### config.mk
export PLATFORM = ihp-sg13g2
export DESIGN_NAME = ulpi_reg_arbiter_flat
export DESIGN_NICKNAME = d
export VERILOG_FILES = /design/src/rtl/ulpi_reg_arbiter_if.sv /design/src/rtl/ulpi_reg_arbiter.sv /design/src/flat_wrapper.sv
export SDC_FILE = /design/constraint.sdc
export NUM_CORES = 1
export LEC_CHECK = 0
export BUFFER_PORTS_ARGS = -buffer_cell sg13g2_buf_4
export CELL_PAD_IN_SITES_DETAIL_PLACEMENT = 0
export CELL_PAD_IN_SITES_GLOBAL_PLACEMENT = 1
export CORE_MARGIN = 20
export CORE_UTILIZATION = 39
export DETAILED_ROUTE_END_ITERATION = 6
export HOLD_SLACK_MARGIN = 0.12
export PLACE_DENSITY = 0.77
export SYNTH_ARGS = -nofsm -noshare
export SYNTH_HDL_FRONTEND = slang
export SYNTH_SLANG_ARGS = --single-unit
### constraint.sdc
create_clock -name clk_i -period 1.3 [get_ports clk_i]
set_input_delay 0.26 -clock clk_i [delete_from_list [all_inputs] [get_ports clk_i]]
set_output_delay 0.26 -clock clk_i [all_outputs]
set_load 0.05 [all_outputs]
### src/rtl/ulpi_reg_arbiter_if.sv
// Register-access bundle around ulpi_reg_arbiter: the PHY-side strobe/ack port
// plus the two requester ports (A and B).
interface ulpi_reg_arbiter_if;
  logic [7:0] reg_addr_o;
  logic       reg_stb_o;
  logic       reg_we_o;
  logic [7:0] reg_data_o;
  logic [7:0] reg_data_i;
  logic       reg_ack_i;

  logic       a_req_i;
  logic       a_we_i;
  logic [7:0] a_addr_i;
  logic [7:0] a_wdata_i;
  logic       a_ack_o;
  logic [7:0] a_rdata_o;
  logic       a_err_o;

  logic       b_req_i;
  logic       b_we_i;
  logic [7:0] b_addr_i;
  logic [7:0] b_wdata_i;
  logic       b_ack_o;
  logic [7:0] b_rdata_o;
  logic       b_err_o;

  modport master (
    output reg_addr_o, reg_stb_o, reg_we_o, reg_data_o,
    input  reg_data_i, reg_ack_i,
    input  a_req_i, a_we_i, a_addr_i, a_wdata_i,
    output a_ack_o, a_rdata_o, a_err_o,
    input  b_req_i, b_we_i, b_addr_i, b_wdata_i,
    output b_ack_o, b_rdata_o, b_err_o
  );

  modport slave (
    input  reg_addr_o, reg_stb_o, reg_we_o, reg_data_o,
    output reg_data_i, reg_ack_i,
    output a_req_i, a_we_i, a_addr_i, a_wdata_i,
    input  a_ack_o, a_rdata_o, a_err_o,
    output b_req_i, b_we_i, b_addr_i, b_wdata_i,
    input  b_ack_o, b_rdata_o, b_err_o
  );
endinterface

### src/rtl/ulpi_reg_arbiter.sv
// ULPI PHY register-port owner: boot sequence (vendor ID, Function/OTG Control),
// then round-robin sharing between requesters A and B with a per-access ack timeout.
//
// state | meaning
// BOOT  | load the bus fields for the current boot step
// ARB   | pick a requester (only after init_done_o)
// ISSUE | bus fields stable, raise strobe on the next edge
// WAIT  | strobe high, waiting for ack or timeout
// RESP  | one-cycle requester ack pulse
module ulpi_reg_arbiter #(
  parameter logic [7:0]  FUNC_CTRL_INIT = 8'h45,
  parameter logic [7:0]  OTG_CTRL_INIT  = 8'h00,
  parameter int unsigned TIMEOUT_CYCLES = 255
) (
  input  logic                      clk_i,
  input  logic                      rst_i,
  ulpi_reg_arbiter_if.master        bus,
  output logic                      init_done_o,
  output logic [15:0]               vid_o,
  output logic                      timeout_o
);

  localparam logic [15:0] TMO_LAST = 16'(TIMEOUT_CYCLES - 1);

  typedef enum logic [2:0] {S_BOOT, S_ARB, S_ISSUE, S_WAIT, S_RESP} state_t;

  state_t      r_state;
  state_t      w_state_nxt;
  logic [1:0]  r_boot_step;
  logic        r_boot_acc;
  logic        r_own_b;
  logic        r_rr_b;
  logic [15:0] r_tmo_cnt;
  logic [7:0]  r_addr;
  logic [7:0]  r_wdata;
  logic        r_we;
  logic        r_stb;
  logic        r_a_ack;
  logic [7:0]  r_a_rdata;
  logic        r_a_err;
  logic        r_b_ack;
  logic [7:0]  r_b_rdata;
  logic        r_b_err;
  logic        r_init_done;
  logic [15:0] r_vid;
  logic        r_timeout;

  logic        w_grant_a;
  logic        w_grant_b;
  logic        w_ack;
  logic        w_tmo;
  logic        w_done;
  logic [7:0]  w_rdata;

  // Contention goes to the side the pointer favours; a lone request always wins.
  assign w_grant_a = r_init_done & bus.a_req_i & (~bus.b_req_i | ~r_rr_b);
  assign w_grant_b = r_init_done & bus.b_req_i & (~bus.a_req_i |  r_rr_b);
  assign w_ack     = r_stb & bus.reg_ack_i;
  assign w_tmo     = r_stb & ~bus.reg_ack_i & (r_tmo_cnt == TMO_LAST);
  assign w_done    = w_ack | w_tmo;
  assign w_rdata   = (w_ack && !r_we) ? bus.reg_data_i : 8'h00;

  always_ff @(posedge clk_i) begin
    if (rst_i) begin
      r_state <= S_BOOT;
    end else begin
      r_state <= w_state_nxt;
    end
  end

  always_comb begin
    w_state_nxt = r_state;
    case (r_state)
      S_BOOT:  w_state_nxt = S_ISSUE;
      S_ARB:   if (w_grant_a || w_grant_b) w_state_nxt = S_ISSUE;
      S_ISSUE: w_state_nxt = S_WAIT;
      S_WAIT: begin
        if (w_done) begin
          if (!r_boot_acc)             w_state_nxt = S_RESP;
          else if (r_boot_step == 2'd3) w_state_nxt = S_ARB;
          else                          w_state_nxt = S_BOOT;
        end
      end
      S_RESP:  w_state_nxt = S_ARB;
      default: w_state_nxt = S_BOOT;
    endcase
  end

  always_ff @(posedge clk_i) begin
    if (rst_i) begin
      r_boot_step <= 2'd0;
      r_boot_acc  <= 1'b0;
      r_own_b     <= 1'b0;
      r_rr_b      <= 1'b0;
      r_tmo_cnt   <= 16'd0;
      r_addr      <= 8'h00;
      r_wdata     <= 8'h00;
      r_we        <= 1'b0;
      r_stb       <= 1'b0;
      r_a_ack     <= 1'b0;
      r_a_rdata   <= 8'h00;
      r_a_err     <= 1'b0;
      r_b_ack     <= 1'b0;
      r_b_rdata   <= 8'h00;
      r_b_err     <= 1'b0;
      r_init_done <= 1'b0;
      r_vid       <= 16'h0000;
      r_timeout   <= 1'b0;
    end else begin
      r_a_ack <= 1'b0;
      r_b_ack <= 1'b0;
      case (r_state)
        S_BOOT: begin
          r_boot_acc <= 1'b1;
          case (r_boot_step)
            2'd0:    begin r_addr <= 8'h00; r_we <= 1'b0; r_wdata <= 8'h00;           end
            2'd1:    begin r_addr <= 8'h01; r_we <= 1'b0; r_wdata <= 8'h00;           end
            2'd2:    begin r_addr <= 8'h04; r_we <= 1'b1; r_wdata <= FUNC_CTRL_INIT;  end
            default: begin r_addr <= 8'h0A; r_we <= 1'b1; r_wdata <= OTG_CTRL_INIT;   end
          endcase
        end
        S_ARB: begin
          if (w_grant_a || w_grant_b) begin
            r_boot_acc <= 1'b0;
            r_own_b    <= w_grant_b;
            r_addr     <= w_grant_b ? bus.b_addr_i  : bus.a_addr_i;
            r_we       <= w_grant_b ? bus.b_we_i    : bus.a_we_i;
            r_wdata    <= w_grant_b ? bus.b_wdata_i : bus.a_wdata_i;
            if (bus.a_req_i && bus.b_req_i) r_rr_b <= w_grant_a;
          end
        end
        S_ISSUE: begin
          r_stb     <= 1'b1;
          r_tmo_cnt <= 16'd0;
        end
        S_WAIT: begin
          if (w_done) begin
            r_stb <= 1'b0;
            if (w_tmo) r_timeout <= 1'b1;
            if (r_boot_acc) begin
              if (r_boot_step == 2'd0) r_vid[7:0]  <= w_rdata;
              if (r_boot_step == 2'd1) r_vid[15:8] <= w_rdata;
              if (r_boot_step == 2'd3) r_init_done <= 1'b1;
              r_boot_step <= r_boot_step + 2'd1;
            end else if (r_own_b) begin
              r_b_ack   <= 1'b1;
              r_b_rdata <= w_rdata;
              r_b_err   <= w_tmo;
            end else begin
              r_a_ack   <= 1'b1;
              r_a_rdata <= w_rdata;
              r_a_err   <= w_tmo;
            end
          end else begin
            r_tmo_cnt <= r_tmo_cnt + 16'd1;
          end
        end
        default: ;
      endcase
    end
  end

  assign bus.reg_addr_o = r_addr;
  assign bus.reg_stb_o  = r_stb;
  assign bus.reg_we_o   = r_we;
  assign bus.reg_data_o = r_wdata;
  assign bus.a_ack_o    = r_a_ack;
  assign bus.a_rdata_o  = r_a_rdata;
  assign bus.a_err_o    = r_a_err;
  assign bus.b_ack_o    = r_b_ack;
  assign bus.b_rdata_o  = r_b_rdata;
  assign bus.b_err_o    = r_b_err;
  assign init_done_o    = r_init_done;
  assign vid_o          = r_vid;
  assign timeout_o      = r_timeout;

endmodule

### src/flat_wrapper.sv
// flat-port wrapper written by rule: the top's interface ports become plain ports
module ulpi_reg_arbiter_flat 
#(
  parameter logic [7:0]  FUNC_CTRL_INIT = 8'h45,
  parameter logic [7:0]  OTG_CTRL_INIT  = 8'h00,
  parameter int unsigned TIMEOUT_CYCLES = 255
)
  (clk_i, rst_i, init_done_o, vid_o, timeout_o, bus_reg_addr_o, bus_reg_stb_o, bus_reg_we_o, bus_reg_data_o, bus_reg_data_i, bus_reg_ack_i, bus_a_req_i, bus_a_we_i, bus_a_addr_i, bus_a_wdata_i, bus_a_ack_o, bus_a_rdata_o, bus_a_err_o, bus_b_req_i, bus_b_we_i, bus_b_addr_i, bus_b_wdata_i, bus_b_ack_o, bus_b_rdata_o, bus_b_err_o);
  ulpi_reg_arbiter_if bus_i ();
  input  logic clk_i;
  input  logic rst_i;
  output logic init_done_o;
  output logic [15:0] vid_o;
  output logic timeout_o;
  output wire logic [$bits(bus_i.reg_addr_o)-1:0] bus_reg_addr_o;
  output wire logic [$bits(bus_i.reg_stb_o)-1:0] bus_reg_stb_o;
  output wire logic [$bits(bus_i.reg_we_o)-1:0] bus_reg_we_o;
  output wire logic [$bits(bus_i.reg_data_o)-1:0] bus_reg_data_o;
  input wire logic [$bits(bus_i.reg_data_i)-1:0] bus_reg_data_i;
  input wire logic [$bits(bus_i.reg_ack_i)-1:0] bus_reg_ack_i;
  input wire logic [$bits(bus_i.a_req_i)-1:0] bus_a_req_i;
  input wire logic [$bits(bus_i.a_we_i)-1:0] bus_a_we_i;
  input wire logic [$bits(bus_i.a_addr_i)-1:0] bus_a_addr_i;
  input wire logic [$bits(bus_i.a_wdata_i)-1:0] bus_a_wdata_i;
  output wire logic [$bits(bus_i.a_ack_o)-1:0] bus_a_ack_o;
  output wire logic [$bits(bus_i.a_rdata_o)-1:0] bus_a_rdata_o;
  output wire logic [$bits(bus_i.a_err_o)-1:0] bus_a_err_o;
  input wire logic [$bits(bus_i.b_req_i)-1:0] bus_b_req_i;
  input wire logic [$bits(bus_i.b_we_i)-1:0] bus_b_we_i;
  input wire logic [$bits(bus_i.b_addr_i)-1:0] bus_b_addr_i;
  input wire logic [$bits(bus_i.b_wdata_i)-1:0] bus_b_wdata_i;
  output wire logic [$bits(bus_i.b_ack_o)-1:0] bus_b_ack_o;
  output wire logic [$bits(bus_i.b_rdata_o)-1:0] bus_b_rdata_o;
  output wire logic [$bits(bus_i.b_err_o)-1:0] bus_b_err_o;
  assign bus_reg_addr_o = bus_i.reg_addr_o;
  assign bus_reg_stb_o = bus_i.reg_stb_o;
  assign bus_reg_we_o = bus_i.reg_we_o;
  assign bus_reg_data_o = bus_i.reg_data_o;
  assign bus_i.reg_data_i = bus_reg_data_i;
  assign bus_i.reg_ack_i = bus_reg_ack_i;
  assign bus_i.a_req_i = bus_a_req_i;
  assign bus_i.a_we_i = bus_a_we_i;
  assign bus_i.a_addr_i = bus_a_addr_i;
  assign bus_i.a_wdata_i = bus_a_wdata_i;
  assign bus_a_ack_o = bus_i.a_ack_o;
  assign bus_a_rdata_o = bus_i.a_rdata_o;
  assign bus_a_err_o = bus_i.a_err_o;
  assign bus_i.b_req_i = bus_b_req_i;
  assign bus_i.b_we_i = bus_b_we_i;
  assign bus_i.b_addr_i = bus_b_addr_i;
  assign bus_i.b_wdata_i = bus_b_wdata_i;
  assign bus_b_ack_o = bus_i.b_ack_o;
  assign bus_b_rdata_o = bus_i.b_rdata_o;
  assign bus_b_err_o = bus_i.b_err_o;
  ulpi_reg_arbiter #(.FUNC_CTRL_INIT(FUNC_CTRL_INIT), .OTG_CTRL_INIT(OTG_CTRL_INIT), .TIMEOUT_CYCLES(TIMEOUT_CYCLES)) u_core (.clk_i(clk_i), .rst_i(rst_i), .bus(bus_i), .init_done_o(init_done_o), .vid_o(vid_o), .timeout_o(timeout_o));
endmodule
* Word level (Yosys, flattened, before mapping)
Index checks and enable logic that the tools add are counted.
Storage, ports and cells: bits in registers 80, output and inout port bits 56, bits in read-only memories 0, logic and storage cells 100, latch bits 0, memory bits (writable) 0, memories kept 0
Cells by class: multipliers 0, reduce and logical (&&, ||, !) cells 23, $add $sub $neg 2, mux-type cells 26, shift operators 0, magnitude comparators 0, bitwise operators 18, eq/ne operators 11, divide/modulo/power cells 0
Operators by type and width (number):
- $mux 8 | 5
- $pmux 16 s2 | 1
- $pmux 8 s2 | 2
- $reduce_and 4->1 | 5
- $add 16x1->16 const B | 1
- $eq 16x8->1 const B | 1
- $mux 16 | 1
- $pmux 3 s5 | 1
- $pmux 4 s3 | 1
- $reduce_and 2->1 | 5
- $mux 3 | 3
- $reduce_and 3->1 | 3
- $mux 1 | 8
- $not 1->1 | 8
- $and 1x1->1 | 7
- $mux 7 | 1
- $eq 3x2->1 const B | 2
- $pmux 1 s2 | 3
- $eq 2x2->1 const B | 2
- $ne 2x1->1 const B | 2
- $reduce_bool 2->1 | 2
- $reduce_or 4->1 | 1
- $eq 3x1->1 const B | 1
- $eq 3x3->1 const B | 1
- other kinds (10) | 13

* Depth between registers and ports, before layout
Gate-level depths: netlist of run 1.
depth after elaboration 6, depth in mapped cells 10

* Worst setup path before layout of run 1
No wires, ideal clock.
kind reg-to-reg, start register u_core.r_init_done (netlist: u_core.init_done_o), end register u_core.r_we (netlist: u_core.bus.reg_we_o), library setup time 0.129 ns, slack -0.086 ns, arrival time 1.257 ns, stages on the path, launching flop included 7, path buffers 2, period minus slack after synthesis 1.386 ns, cell sequence dfrbpq_1 and3_1 buf_1 buf_1 mux2_1 a22oi_1 a21oi_1
Between the ends: longest elaborated chain between the ends 5, elaborated cells between the ends (all ways) 10
RTL lines:
- from (decl) | RTL line ulpi_reg_arbiter.sv:44 | logic r_init_done;
- from (signal assigned) | RTL line ulpi_reg_arbiter.sv:106 | r_init_done <= 1'b0;
- from (signal assigned) | RTL line ulpi_reg_arbiter.sv:143 | if (r_boot_step == 2'd3) r_init_done <= 1'b1;
- $and 1x1->1, on equally long branches (2 in a row) | RTL line ulpi_reg_arbiter.sv:57, ulpi_reg_arbiter.sv:56
- $mux 1 / $logic_or 1x1->1 (equally long branches) | RTL line ulpi_reg_arbiter.sv:127, ulpi_reg_arbiter.sv:123
- $mux 1 / $ne 2x1->1 (equally long branches)
- $pmux 1 s2 / $reduce_and 2->1 (equally long branches)
- to (signal assigned) | RTL line ulpi_reg_arbiter.sv:127 | r_we <= w_grant_b ? bus.b_we_i : bus.a_we_i;
- to (decl) | RTL line ulpi_reg_arbiter.sv:36 | logic r_we;
Several ways; a longest one is shown, not always the timed one. The select of a mux whose other input is x is not followed. A chain may end at the register's enable or synchronous reset.

* Worst setup path after layout of run 1
start register u_core.r_tmo_cnt[4], end register u_core.r_a_rdata[4] (netlist: u_core.bus.a_rdata_o[4])
Between the ends: longest elaborated chain between the ends 4
RTL lines:
- from (decl) | RTL line ulpi_reg_arbiter.sv:33 | logic [15:0] r_tmo_cnt;
- from (signal assigned) | RTL line ulpi_reg_arbiter.sv:155 | r_tmo_cnt <= r_tmo_cnt + 16'd1;
- $eq 16x8->1 | RTL line ulpi_reg_arbiter.sv:59 | assign w_tmo = r_stb & ~bus.reg_ack_i & (r_tmo_cnt == TMO_LAST);
- $and 1x1->1 | RTL line ulpi_reg_arbiter.sv:59
- $or 1x1->1 | RTL line ulpi_reg_arbiter.sv:60 | assign w_done = w_ack | w_tmo;
- $reduce_and 4->1 (no line)
- to (signal assigned) | RTL line ulpi_reg_arbiter.sv:151 | r_a_rdata <= w_rdata;
- to (decl) | RTL line ulpi_reg_arbiter.sv:39 | logic [7:0] r_a_rdata;
No other way between the ends.

==> results_dict.tcl, run 1 <==
set metrics [dict create \
    finalSetupViolations 24 \
    rsz0062_at_grt "yes" \
    clkSinkCount 80 \
    htree_levels 4 \
    grt_usage_pct 6.98 \
    cts_buffers 17 \
    rows 36 \
    drv_fanout 1 \
    dr.pass1.iters 4 \
    yosysWarnings 1 \
    combinationalPowerShare_pct 8.2 \
    tap_cells 0 \
    routedWlPerCell_um 23.6 \
    seqPwrFrac_pct 60.9 \
    grt_pass1_wl_mm 25.2 \
    tns_ns -0.523 \
    synth_cells 422 \
    ant_nets 0 \
    post-dp-hpwl_mm 12.8 \
    vias 3583 \
    crit_fanout 8 \
    io_buffers 102 \
    yosysSeqAreaShare_pct 52.2 \
    slew_violations 0 \
    hold_violations 0 \
    grt_pass1_vias 3795 \
    yosysUniqueCellTypes 31 \
    cts-root-buf "buf_4" \
    internal-power_w 0.00463 \
    die_area_um2 32000 \
    timing.fmax_mhz 746 \
    power-per-cell-area_nw_per_um2 529 \
    post-route-min-period_ns 1.34 \
    antennaDiodeCount 0 \
    cp-end-kind "register" \
    final-instance-count-excl-fill 682 \
    wirelength_mm 16.1 \
    drtIter0Drc 169 \
    fin_crit_sh_pct 103 \
    outcome "complete, but fails checks" \
    synth_area_um2 7510 \
    crit_arrival_ns 1.55 \
    critPathLaunchType "register" \
    cts.clk_slew.worst_paths_ns 0.03 \
    nets 716 \
    grt_antenna_before_repair 0 \
    synth-seq-cells 80 \
    start_util_pct 39.9 \
    p_switching_w 0.000961 \
    boundaryPins 103 \
    violations "fanout limit, setup timing" \
    leakagePower_nw 583 \
    core_area_um2 18800 \
    hold_path.class "primary input to register" \
    hold_ws_ns 0.203 \
    viasPerCell 5.25 \
    drc 0 \
    clkPwrFrac_pct 30.9 \
    place_inst 644 \
    drive_above_1_share_pct 23.0 \
    nFillCells 1031 \
    skew_ns 0.00648 \
    grt_remaining_overflow 0 \
    synth_area_per_cell_um2 17.8 \
    clk_latency_ns 0.33 \
    critPathKind "register to register" \
    tightest_slew_ns 0.263 \
    grt_start_max_net_pins 17 \
    maxCapViolations 0 \
    gp_congestion 0.572 \
    power_w 0.00559 \
    slew_headroom_pct 89.5 \
    die_w_um 179 \
    critPathRequiredTime_ns 1.51 \
    fin_ws_ns -0.0403 \
    ir_drop_v 0.00799 \
    clockBufferDepth 2 \
    cts_tree "built" \
    dp_slack_ns -0.258 \
    switching_share_pct 17.2 \
    synthToLayoutAreaGrowth_pct 40.8 \
    dieHeight_um 179 \
]
## power groups by stage
stage | clock, W | combinational [W] | sequential (W)
global placement | 0 | 0.000439 | 0.00344
global route | 0.00189 | 0.000501 | 0.00341
detailed placement | 0 | 0.000443 | 0.00344
CTS | 0.00178 | 0.000452 | 0.00341
finish | 0.00173 | 0.000456 | 0.00341
floorplan | 0 | 0.000184 | 0.00349
## sequential cells by signal, summed over array words and instances (netlist names)
register               flops
u_core.r_tmo_cnt          16
u_core.vid_o              16
u_core.bus.a_rdata_o       8
u_core.bus.b_rdata_o       8
u_core.bus.reg_addr_o      8
u_core.bus.reg_data_o      8
u_core.r_state             3
u_core.r_boot_step         2
u_core.bus.a_ack_o         1
u_core.bus.a_err_o         1
u_core.bus.b_ack_o         1
u_core.bus.b_err_o         1
u_core.bus.reg_stb_o       1
u_core.bus.reg_we_o        1
u_core.init_done_o         1
u_core.r_boot_acc          1
u_core.r_own_b             1
u_core.r_rr_b              1
u_core.timeout_o           1
## repair_timing
item	CTS	global route
hold buffers	2	0
hold endpoints to repair	2	0
setup buffers	3	2
gates cloned	0	0
setup endpoints to repair	37	56
gates resized for setup	3	23
pin swaps	3	12
## layout make-up
type                       count  area, µm²  share of cell area, %
clock buffer                  32        501                   4.74
inverter                       8       43.5                  0.412
multi-input combinational    300       3320                   31.4
sequential                    80       3930                   37.1
tie                           80        581                   5.49
timing repair buffer         182       2200                   20.8
## kinds of logic after synthesis
| kind of cell | synth area share (%) |
|---|---|
| AO/OA/AOI/OAI | 10.5 |
| flip-flops | 52.2 |
| other | 0.0966 |
| AND/OR/NAND/NOR | 20.4 |
| XOR/XNOR | 0.193 |
| multiplexers | 12.1 |
| buffers and inverters | 4.57 |
## through the flow
step / cell area, µm² / utilization [%]
CTS: 10500 / 55.6
floorplan: 8100 / -
detailed placement: 9880 / 52.5
finish: 10600 / 56.2
global placement: 9880 / 52.5
global route: 10600 / 56.2
## path summary, 6_finish.rpt
check / to / slack [ns] / cells after the start / from
worst max register to register: u_core.bus.a_rdata_o[4]$_SDFFE_PP0P_ / -0.04 / 7 / u_core.r_tmo_cnt[4]$_SDFFE_PP0P_
worst max-delay path: u_core.bus.a_rdata_o[4]$_SDFFE_PP0P_ / -0.04 / 7 / u_core.r_tmo_cnt[4]$_SDFFE_PP0P_
worst min register to register: u_core.bus.reg_addr_o[4]$_SDFFE_PP0P_ / 0.30 / 2 / u_core.bus.reg_addr_o[4]$_SDFFE_PP0P_
worst min-delay path: u_core.r_rr_b$_SDFFE_PP0P_ / 0.20 / 4 / bus_b_req_i
## cells in the final DEF (no fill, tap or decap), types with 4 or more instances in the layout
cell      synthesis  final
a21oi_1          44     41
a21oi_2           1      4
a22oi_1           4      4
and2_1           12     12
buf_1            20     76
buf_2             8     10
buf_4             4    104
buf_8             1     22
dfrbpq_1         80     75
dfrbpq_2          0      5
inv_1             8      8
mux2_1           50     50
nand2_1          30     26
nand2_2           0      4
nand2b_1          4      4
nand3_1          20     20
nand3b_1          5      5
nand4_1          10     10
nor2_1           20     19
nor2b_1          34     34
nor3_1            6      5
nor4_2            1      4
o21ai_1          32     32
or3_1            11     11
tiehi             1     80
## routing by layer
metal   global-route usage, %  wire length (µm)
Metal3                   11.5              7310
Metal2                   17.0              8480
Metal5                      0                 0
Metal4                      0               282
## Yosys cell counts
library cell	count	area, µm²
dfrbpq_1	80	3920
and2_1	12	109
buf_4	4	58.1
or2_1	2	18.1
nand2b_1	4	36.3
nor3_1	6	54.4
mux2_1	50	907
nand3_1	20	181
a221oi_1	1	14.5
and4_1	2	29.0
nand4_1	10	109
or4_1	2	29.0
or3_1	11	140
nor4_2	1	21.8
nor2_1	20	145
o21ai_1	32	290
and3_1	2	25.4
xor2_1	1	14.5
a22oi_1	4	43.4
nor4_1	4	43.5
buf_1	20	145
inv_1	8	43.5
buf_2	8	72.6
a21o_1	2	25.4
a21oi_1	44	399
nor2b_1	34	308
tiehi	1	7.26
a21oi_2	1	14.5
nand3b_1	5	63.5
buf_8	1	23.6
nand2_1	30	218
## critical path, stage by stage, from the launching register on
cell      delay [ns]
dfrbpq_2        0.20
and4_2          0.20
nand4_1         0.15
o21ai_1         0.22
buf_2           0.15
nand2_2         0.06
buf_8           0.11
mux2_1          0.14
Note: power is estimated with default switching activity, not from simulation.
==> run 2: changes to the inputs <==
- CTS_CLUSTER_SIZE: not set -> 5
- PLACE_DENSITY: 0.77 -> 0.81
==> results_dict.tcl, run 2 (synthesis results as in run 1) <==
set metrics [dict create \
    outcome "complete, but fails checks" \
    violations "fanout limit, setup timing" \
    dieHeight_um 179 \
    min-delay-start "bus_b_req_i" \
    ant_nets 0 \
    clk_latency_ns 0.33 \
    cts_buffers 17 \
    final-instance-count-excl-fill 681 \
    utilization_pct 56.4 \
    viasPerCell 5.40 \
    critPathRequiredTime_ns 1.51 \
    r2r_slack_ns -0.02 \
    grt_pass1_vias 3875 \
    hold_path.class "primary input to register" \
    nFillCells 1046 \
    r2r_end "u_core.vid_o[3]$_SDFFE_PP0P_" \
    post-route-min-period_ns 1.32 \
    rows 36 \
    tightest_slew_ns 0.258 \
    metal3_usage_pct 11.7 \
    start_util_pct 39.9 \
    htree_levels 4 \
    timing.fmax_mhz 757 \
    dp_slack_ns -0.270 \
    nets 715 \
    drtIter0Drc 164 \
    hold_ws_ns 0.141 \
    hold_depth 3 \
    fin_crit_sh_pct 102 \
    critPathMaxStageDelay_ns 0.21 \
    use_metal2_pct 16.6 \
    skew_ns 0.00518 \
    hold_violations 0 \
    path_cells "and4_1, buf_1, and4_2, a21oi_2, or4_1, buf_8, mux2_1" \
    drive_above_1_share_pct 23.6 \
    clkSinkCount 80 \
    critPathKind "register to register" \
    grt_usage_pct 6.97 \
    cts.clk_slew.worst_paths_ns 0.03 \
    slew_headroom_pct 89.7 \
    drv_fanout 1 \
    worst_r2r_startpoint "u_core.r_tmo_cnt[3]$_SDFFE_PP0P_" \
    clockBufferDepth 2 \
    cts-root-buf "buf_4" \
    wirelength_mm 16.4 \
    layout_common_cells "buf_4, tiehi, dfrbpq_1" \
    grt_pass1_wl_mm 25.0 \
    cts_tree "built" \
    cp-end-kind "register" \
    die_area_um2 32000 \
    final_common_cell "buf_4" \
    grt_antenna_before_repair 0 \
    tap_cells 0 \
    grt_remaining_overflow 0 \
    core_area_um2 18800 \
    metal4_usage_pct 0.129 \
    hold_buffers 0 \
    routedWlPerCell_um 24.1 \
    crit_fanout 8 \
    slew_violations 0 \
    finalSetupViolations 16 \
    leakagePower_nw 580 \
    rsz0062_at_grt "yes" \
    die_w_um 179 \
    io_buffers 102 \
    fin_ws_ns -0.0214 \
    vias 3674 \
    synthToLayoutAreaGrowth_pct 41.2 \
    drc 0 \
    boundaryPins 103 \
    gp_congestion 0.576 \
    dr.pass1.iters 4 \
    top_usage_layer "Metal2" \
    crit_arrival_ns 1.54 \
    ir_drop_v 0.00925 \
    critPathLaunchType "register" \
    slowest_stage "and4_2" \
    post-dp-hpwl_mm 13.0 \
    antennaDiodeCount 0 \
    grt_start_max_net_pins 17 \
    maxCapViolations 0 \
    power-per-cell-area_nw_per_um2 528 \
    worstHoldEndpoint "u_core.r_own_b$_SDFFE_PP0P_" \
    place_inst 638 \
    tns_ns -0.205 \
    reg2reg_depth 7 \
]
## run 2: cell count changes in the layout (fill, tap and decap cells not counted), moves of 2 or more
cell / previous run / this run
buf_1: 76 / 71
buf_4: 104 / 107
buf_8: 22 / 24
dlygate4sd3_1: 2 / 0
## run 2: worst max-delay path: cells and delay by family (launching register included)
family,cells,cell delay [ns]
muxes,1,0.14
DFF,1,0.20
and+or+nand+nor,3,0.60
buffers and inverters,2,0.19
AOI/OAI and AO/OA,1,0.08
## run 2: worst max-delay path by stage
stage | from | end | slack (ns) | depth (start not counted)
after floorplan | u_core.r_tmo_cnt[3]$_SDFFE_PP0P_ | u_core.vid_o[0]$_SDFFE_PP0P_ | -0.006 | 9
after global placement | bus_reg_ack_i | u_core.vid_o[8]$_SDFFE_PP0P_ | -0.16 | 7
after detailed placement | bus_reg_ack_i | u_core.vid_o[8]$_SDFFE_PP0P_ | -0.27 | 7
after CTS | u_core.r_tmo_cnt[6]$_SDFFE_PP0P_ | u_core.vid_o[8]$_SDFFE_PP0P_ | -0.01 | 7
after global routing | u_core.r_tmo_cnt[15]$_SDFFE_PP0P_ | u_core.vid_o[8]$_SDFFE_PP0P_ | -0.15 | 7
final | u_core.r_tmo_cnt[3]$_SDFFE_PP0P_ | u_core.vid_o[3]$_SDFFE_PP0P_ | -0.02 | 7
## run 2: final cells by class
type                    instances  area (µm²)  area share [%]
repair buffers                181        2230            21.1
clock buffers                  32         501            4.72
multi-input cells             300        3320            31.3
flip-flops and latches         80        3930            37.0
tie cells                      80         581            5.48
inverters                       8        43.5           0.411
## run 2: metal layers
layer	wire length [µm]	vias to the layer above
Metal3	7510	87
Metal2	8370	1624
Metal1	-	1960
Metal4	502	3
Metal5	30	-
## run 2: repair_timing
| item | 4_1_cts | 5_1_grt |
|---|---|---|
| setup endpoints to repair | 54 | 52 |
| endpoints found under the hold margin | 0 | 0 |
| gates resized for setup | 3 | 25 |
| pin swaps | 2 | 13 |
| setup buffers | 3 | 11 |
## run 2: report_power, final
group          total (W)  switching, W  internal [W]
Sequential       0.00341     0.0000225       0.00338
Combinational   0.000464      0.000264      0.000200
Clock            0.00172      0.000665       0.00106
## run 2: stage by stage
step	total power [W]	instance area [µm²]
floorplan	0.00367	8100
global placement	0.00388	9870
detailed placement	0.00389	9870
CTS	0.00562	10400
global route	0.00579	10600
finish	0.00559	10600
==> run 3: changes to the inputs <==
- CORE_UTILIZATION: 39 -> 44
- PLACE_DENSITY: 0.81 -> 0.86
- clock period: 1.3 -> 1.4 ns (I/O delays scaled with it)
==> results_dict.tcl, run 3 (synthesis results as in run 1) <==
set metrics [dict create \
    outcome "complete, but fails checks" \
    violations "fanout limit" \
    grt_start_max_net_pins 17 \
    crit_arrival_ns 1.51 \
    timing.fmax_mhz 765 \
    ant_nets 0 \
    die_area_um2 29100 \
    route.metal3.wl_mm 7.25 \
    drive_above_1_share_pct 21.6 \
    slew_violations 0 \
    cts.clk_slew.worst_paths_ns 0.03 \
    gp_congestion 0.556 \
    clockBufferDepth 2 \
    cts_buffers 17 \
    cts-root-buf "buf_4" \
    start_util_pct 46.3 \
    dr.pass1.iters 4 \
    drtIter0Drc 173 \
    wirelength_mm 15.9 \
    tns_ns 0 \
    critPathKind "register to register" \
    crit_fanout 5 \
    clkSinkCount 80 \
    leakagePower_nw 446 \
    critPathLaunchType "register" \
    rsz0062_at_grt "yes" \
    slowest_stage "dfrbpq_1" \
    fin_crit_sh_pct 93.3 \
    io_buffers 102 \
    drv_fanout 1 \
    post-dp-hpwl_mm 12.6 \
    power-per-cell-area_nw_per_um2 493 \
    tightest_slew_ns 0.319 \
    dr_wl_metal4_um 208 \
    hold_violations 0 \
    grt_pass1_wl_mm 24.7 \
    finalSetupViolations 0 \
    clk_latency_ns 0.34 \
    maxCapViolations 0 \
    nets 694 \
    critPathRequiredTime_ns 1.61 \
    viasPerCell 5.45 \
    htree_levels 4 \
    layout_common_cells "buf_4, tiehi, dfrbpq_1" \
    grt_usage_pct 7.56 \
    grt_pass1_vias 3685 \
    cts_tree "built" \
    final_common_cell "buf_4" \
    drc 0 \
    grt_antenna_before_repair 0 \
    synthToLayoutAreaGrowth_pct 35.5 \
    die_w_um 171 \
    hold_path.class "primary input to register" \
    skew_ns 0.00474 \
    path_cells "buf_1, nand3_1, nor4_2, buf_1, nand4_1, mux2_1, a21oi_1" \
    ir_drop_v 0.00396 \
    vias 3515 \
    cp-end-kind "register" \
    post-route-min-period_ns 1.31 \
    rows 33 \
    antennaDiodeCount 0 \
    tap_cells 0 \
    routedWlPerCell_um 24.6 \
    cp_common_cell "buf_1" \
    wl_metal2_mm 8.41 \
    slew_headroom_pct 87.3 \
    dieHeight_um 171 \
    grt_remaining_overflow 0 \
    critPathMaxStageDelay_ns 0.21 \
    core_area_um2 16200 \
    boundaryPins 103 \
    utilization_pct 62.7 \
]
run 3: final timing paths:
kind	slack [ns]	depth (start not counted)	endpoint	from
worst max register to register	0.09	7	u_core.r_tmo_cnt[14]$_SDFFE_PP0P_	u_core.r_tmo_cnt[9]$_SDFFE_PP0P_
worst max-delay path	0.09	7	u_core.r_tmo_cnt[14]$_SDFFE_PP0P_	u_core.r_tmo_cnt[9]$_SDFFE_PP0P_
worst min-delay path	0.14	3	u_core.r_own_b$_SDFFE_PP0P_	bus_b_req_i
worst min register to register	0.30	2	u_core.bus.reg_data_o[5]$_SDFFE_PP0P_	u_core.bus.reg_data_o[5]$_SDFFE_PP0P_
run 3: layout make-up:
| class | count | area, µm² |
|---|---|---|
| Tie cell | 80 | 581 |
| Fill cell | 819 | 6050 |
| Timing Repair Buffer | 160 | 1960 |
| Inverter | 8 | 43.5 |
| Multi-Input combinational cell | 300 | 3280 |
| Sequential cell | 80 | 3920 |
| Clock buffer | 17 | 392 |
run 3: metrics by stage:
step	std cells	instance area, µm²	hold slack (ns)	worst slack, ns	power (W)
after global routing	645	10200	0.141	-0.00616	0.00518
after floorplan	501	8080	0.272	0.0140	0.00341
final	645	10200	0.144	0.0933	0.00502
after CTS	644	10100	0.131	0.0401	0.00505
after detailed placement	626	9720	0.291	-0.141	0.00359
after global placement	626	9720	0.285	-0.0611	0.00358
run 3: critical path, delay by kind of cell (launching register included):
kind	cells	cell delay (ns)
muxes	1	0.14
and+or+nand+nor	3	0.47
buffers and inverters	2	0.29
DFF	1	0.21
AOI/OAI and AO/OA	1	0.08
run 3: repair_timing:
action                     4_1_cts  5_1_grt
hold buffers                     0        0
pin swaps                        1        5
setup endpoints to repair       18       49
setup buffers                    1        1
gates resized for setup          1        8
run 3: metal layers:
layer / share of wire, % / global-route usage, %
Metal2: 53 / 18.9
Metal3: 46 / 12.1
Metal4: 1.3 / 0.0158
Metal5: 0 / 0
run 3: where the power goes:
part	switching, W	internal [W]
Combinational	0.000237	0.000162
Sequential	0.0000222	0.00314
Clock	0.000592	0.000861
Total	0.000852	0.00417
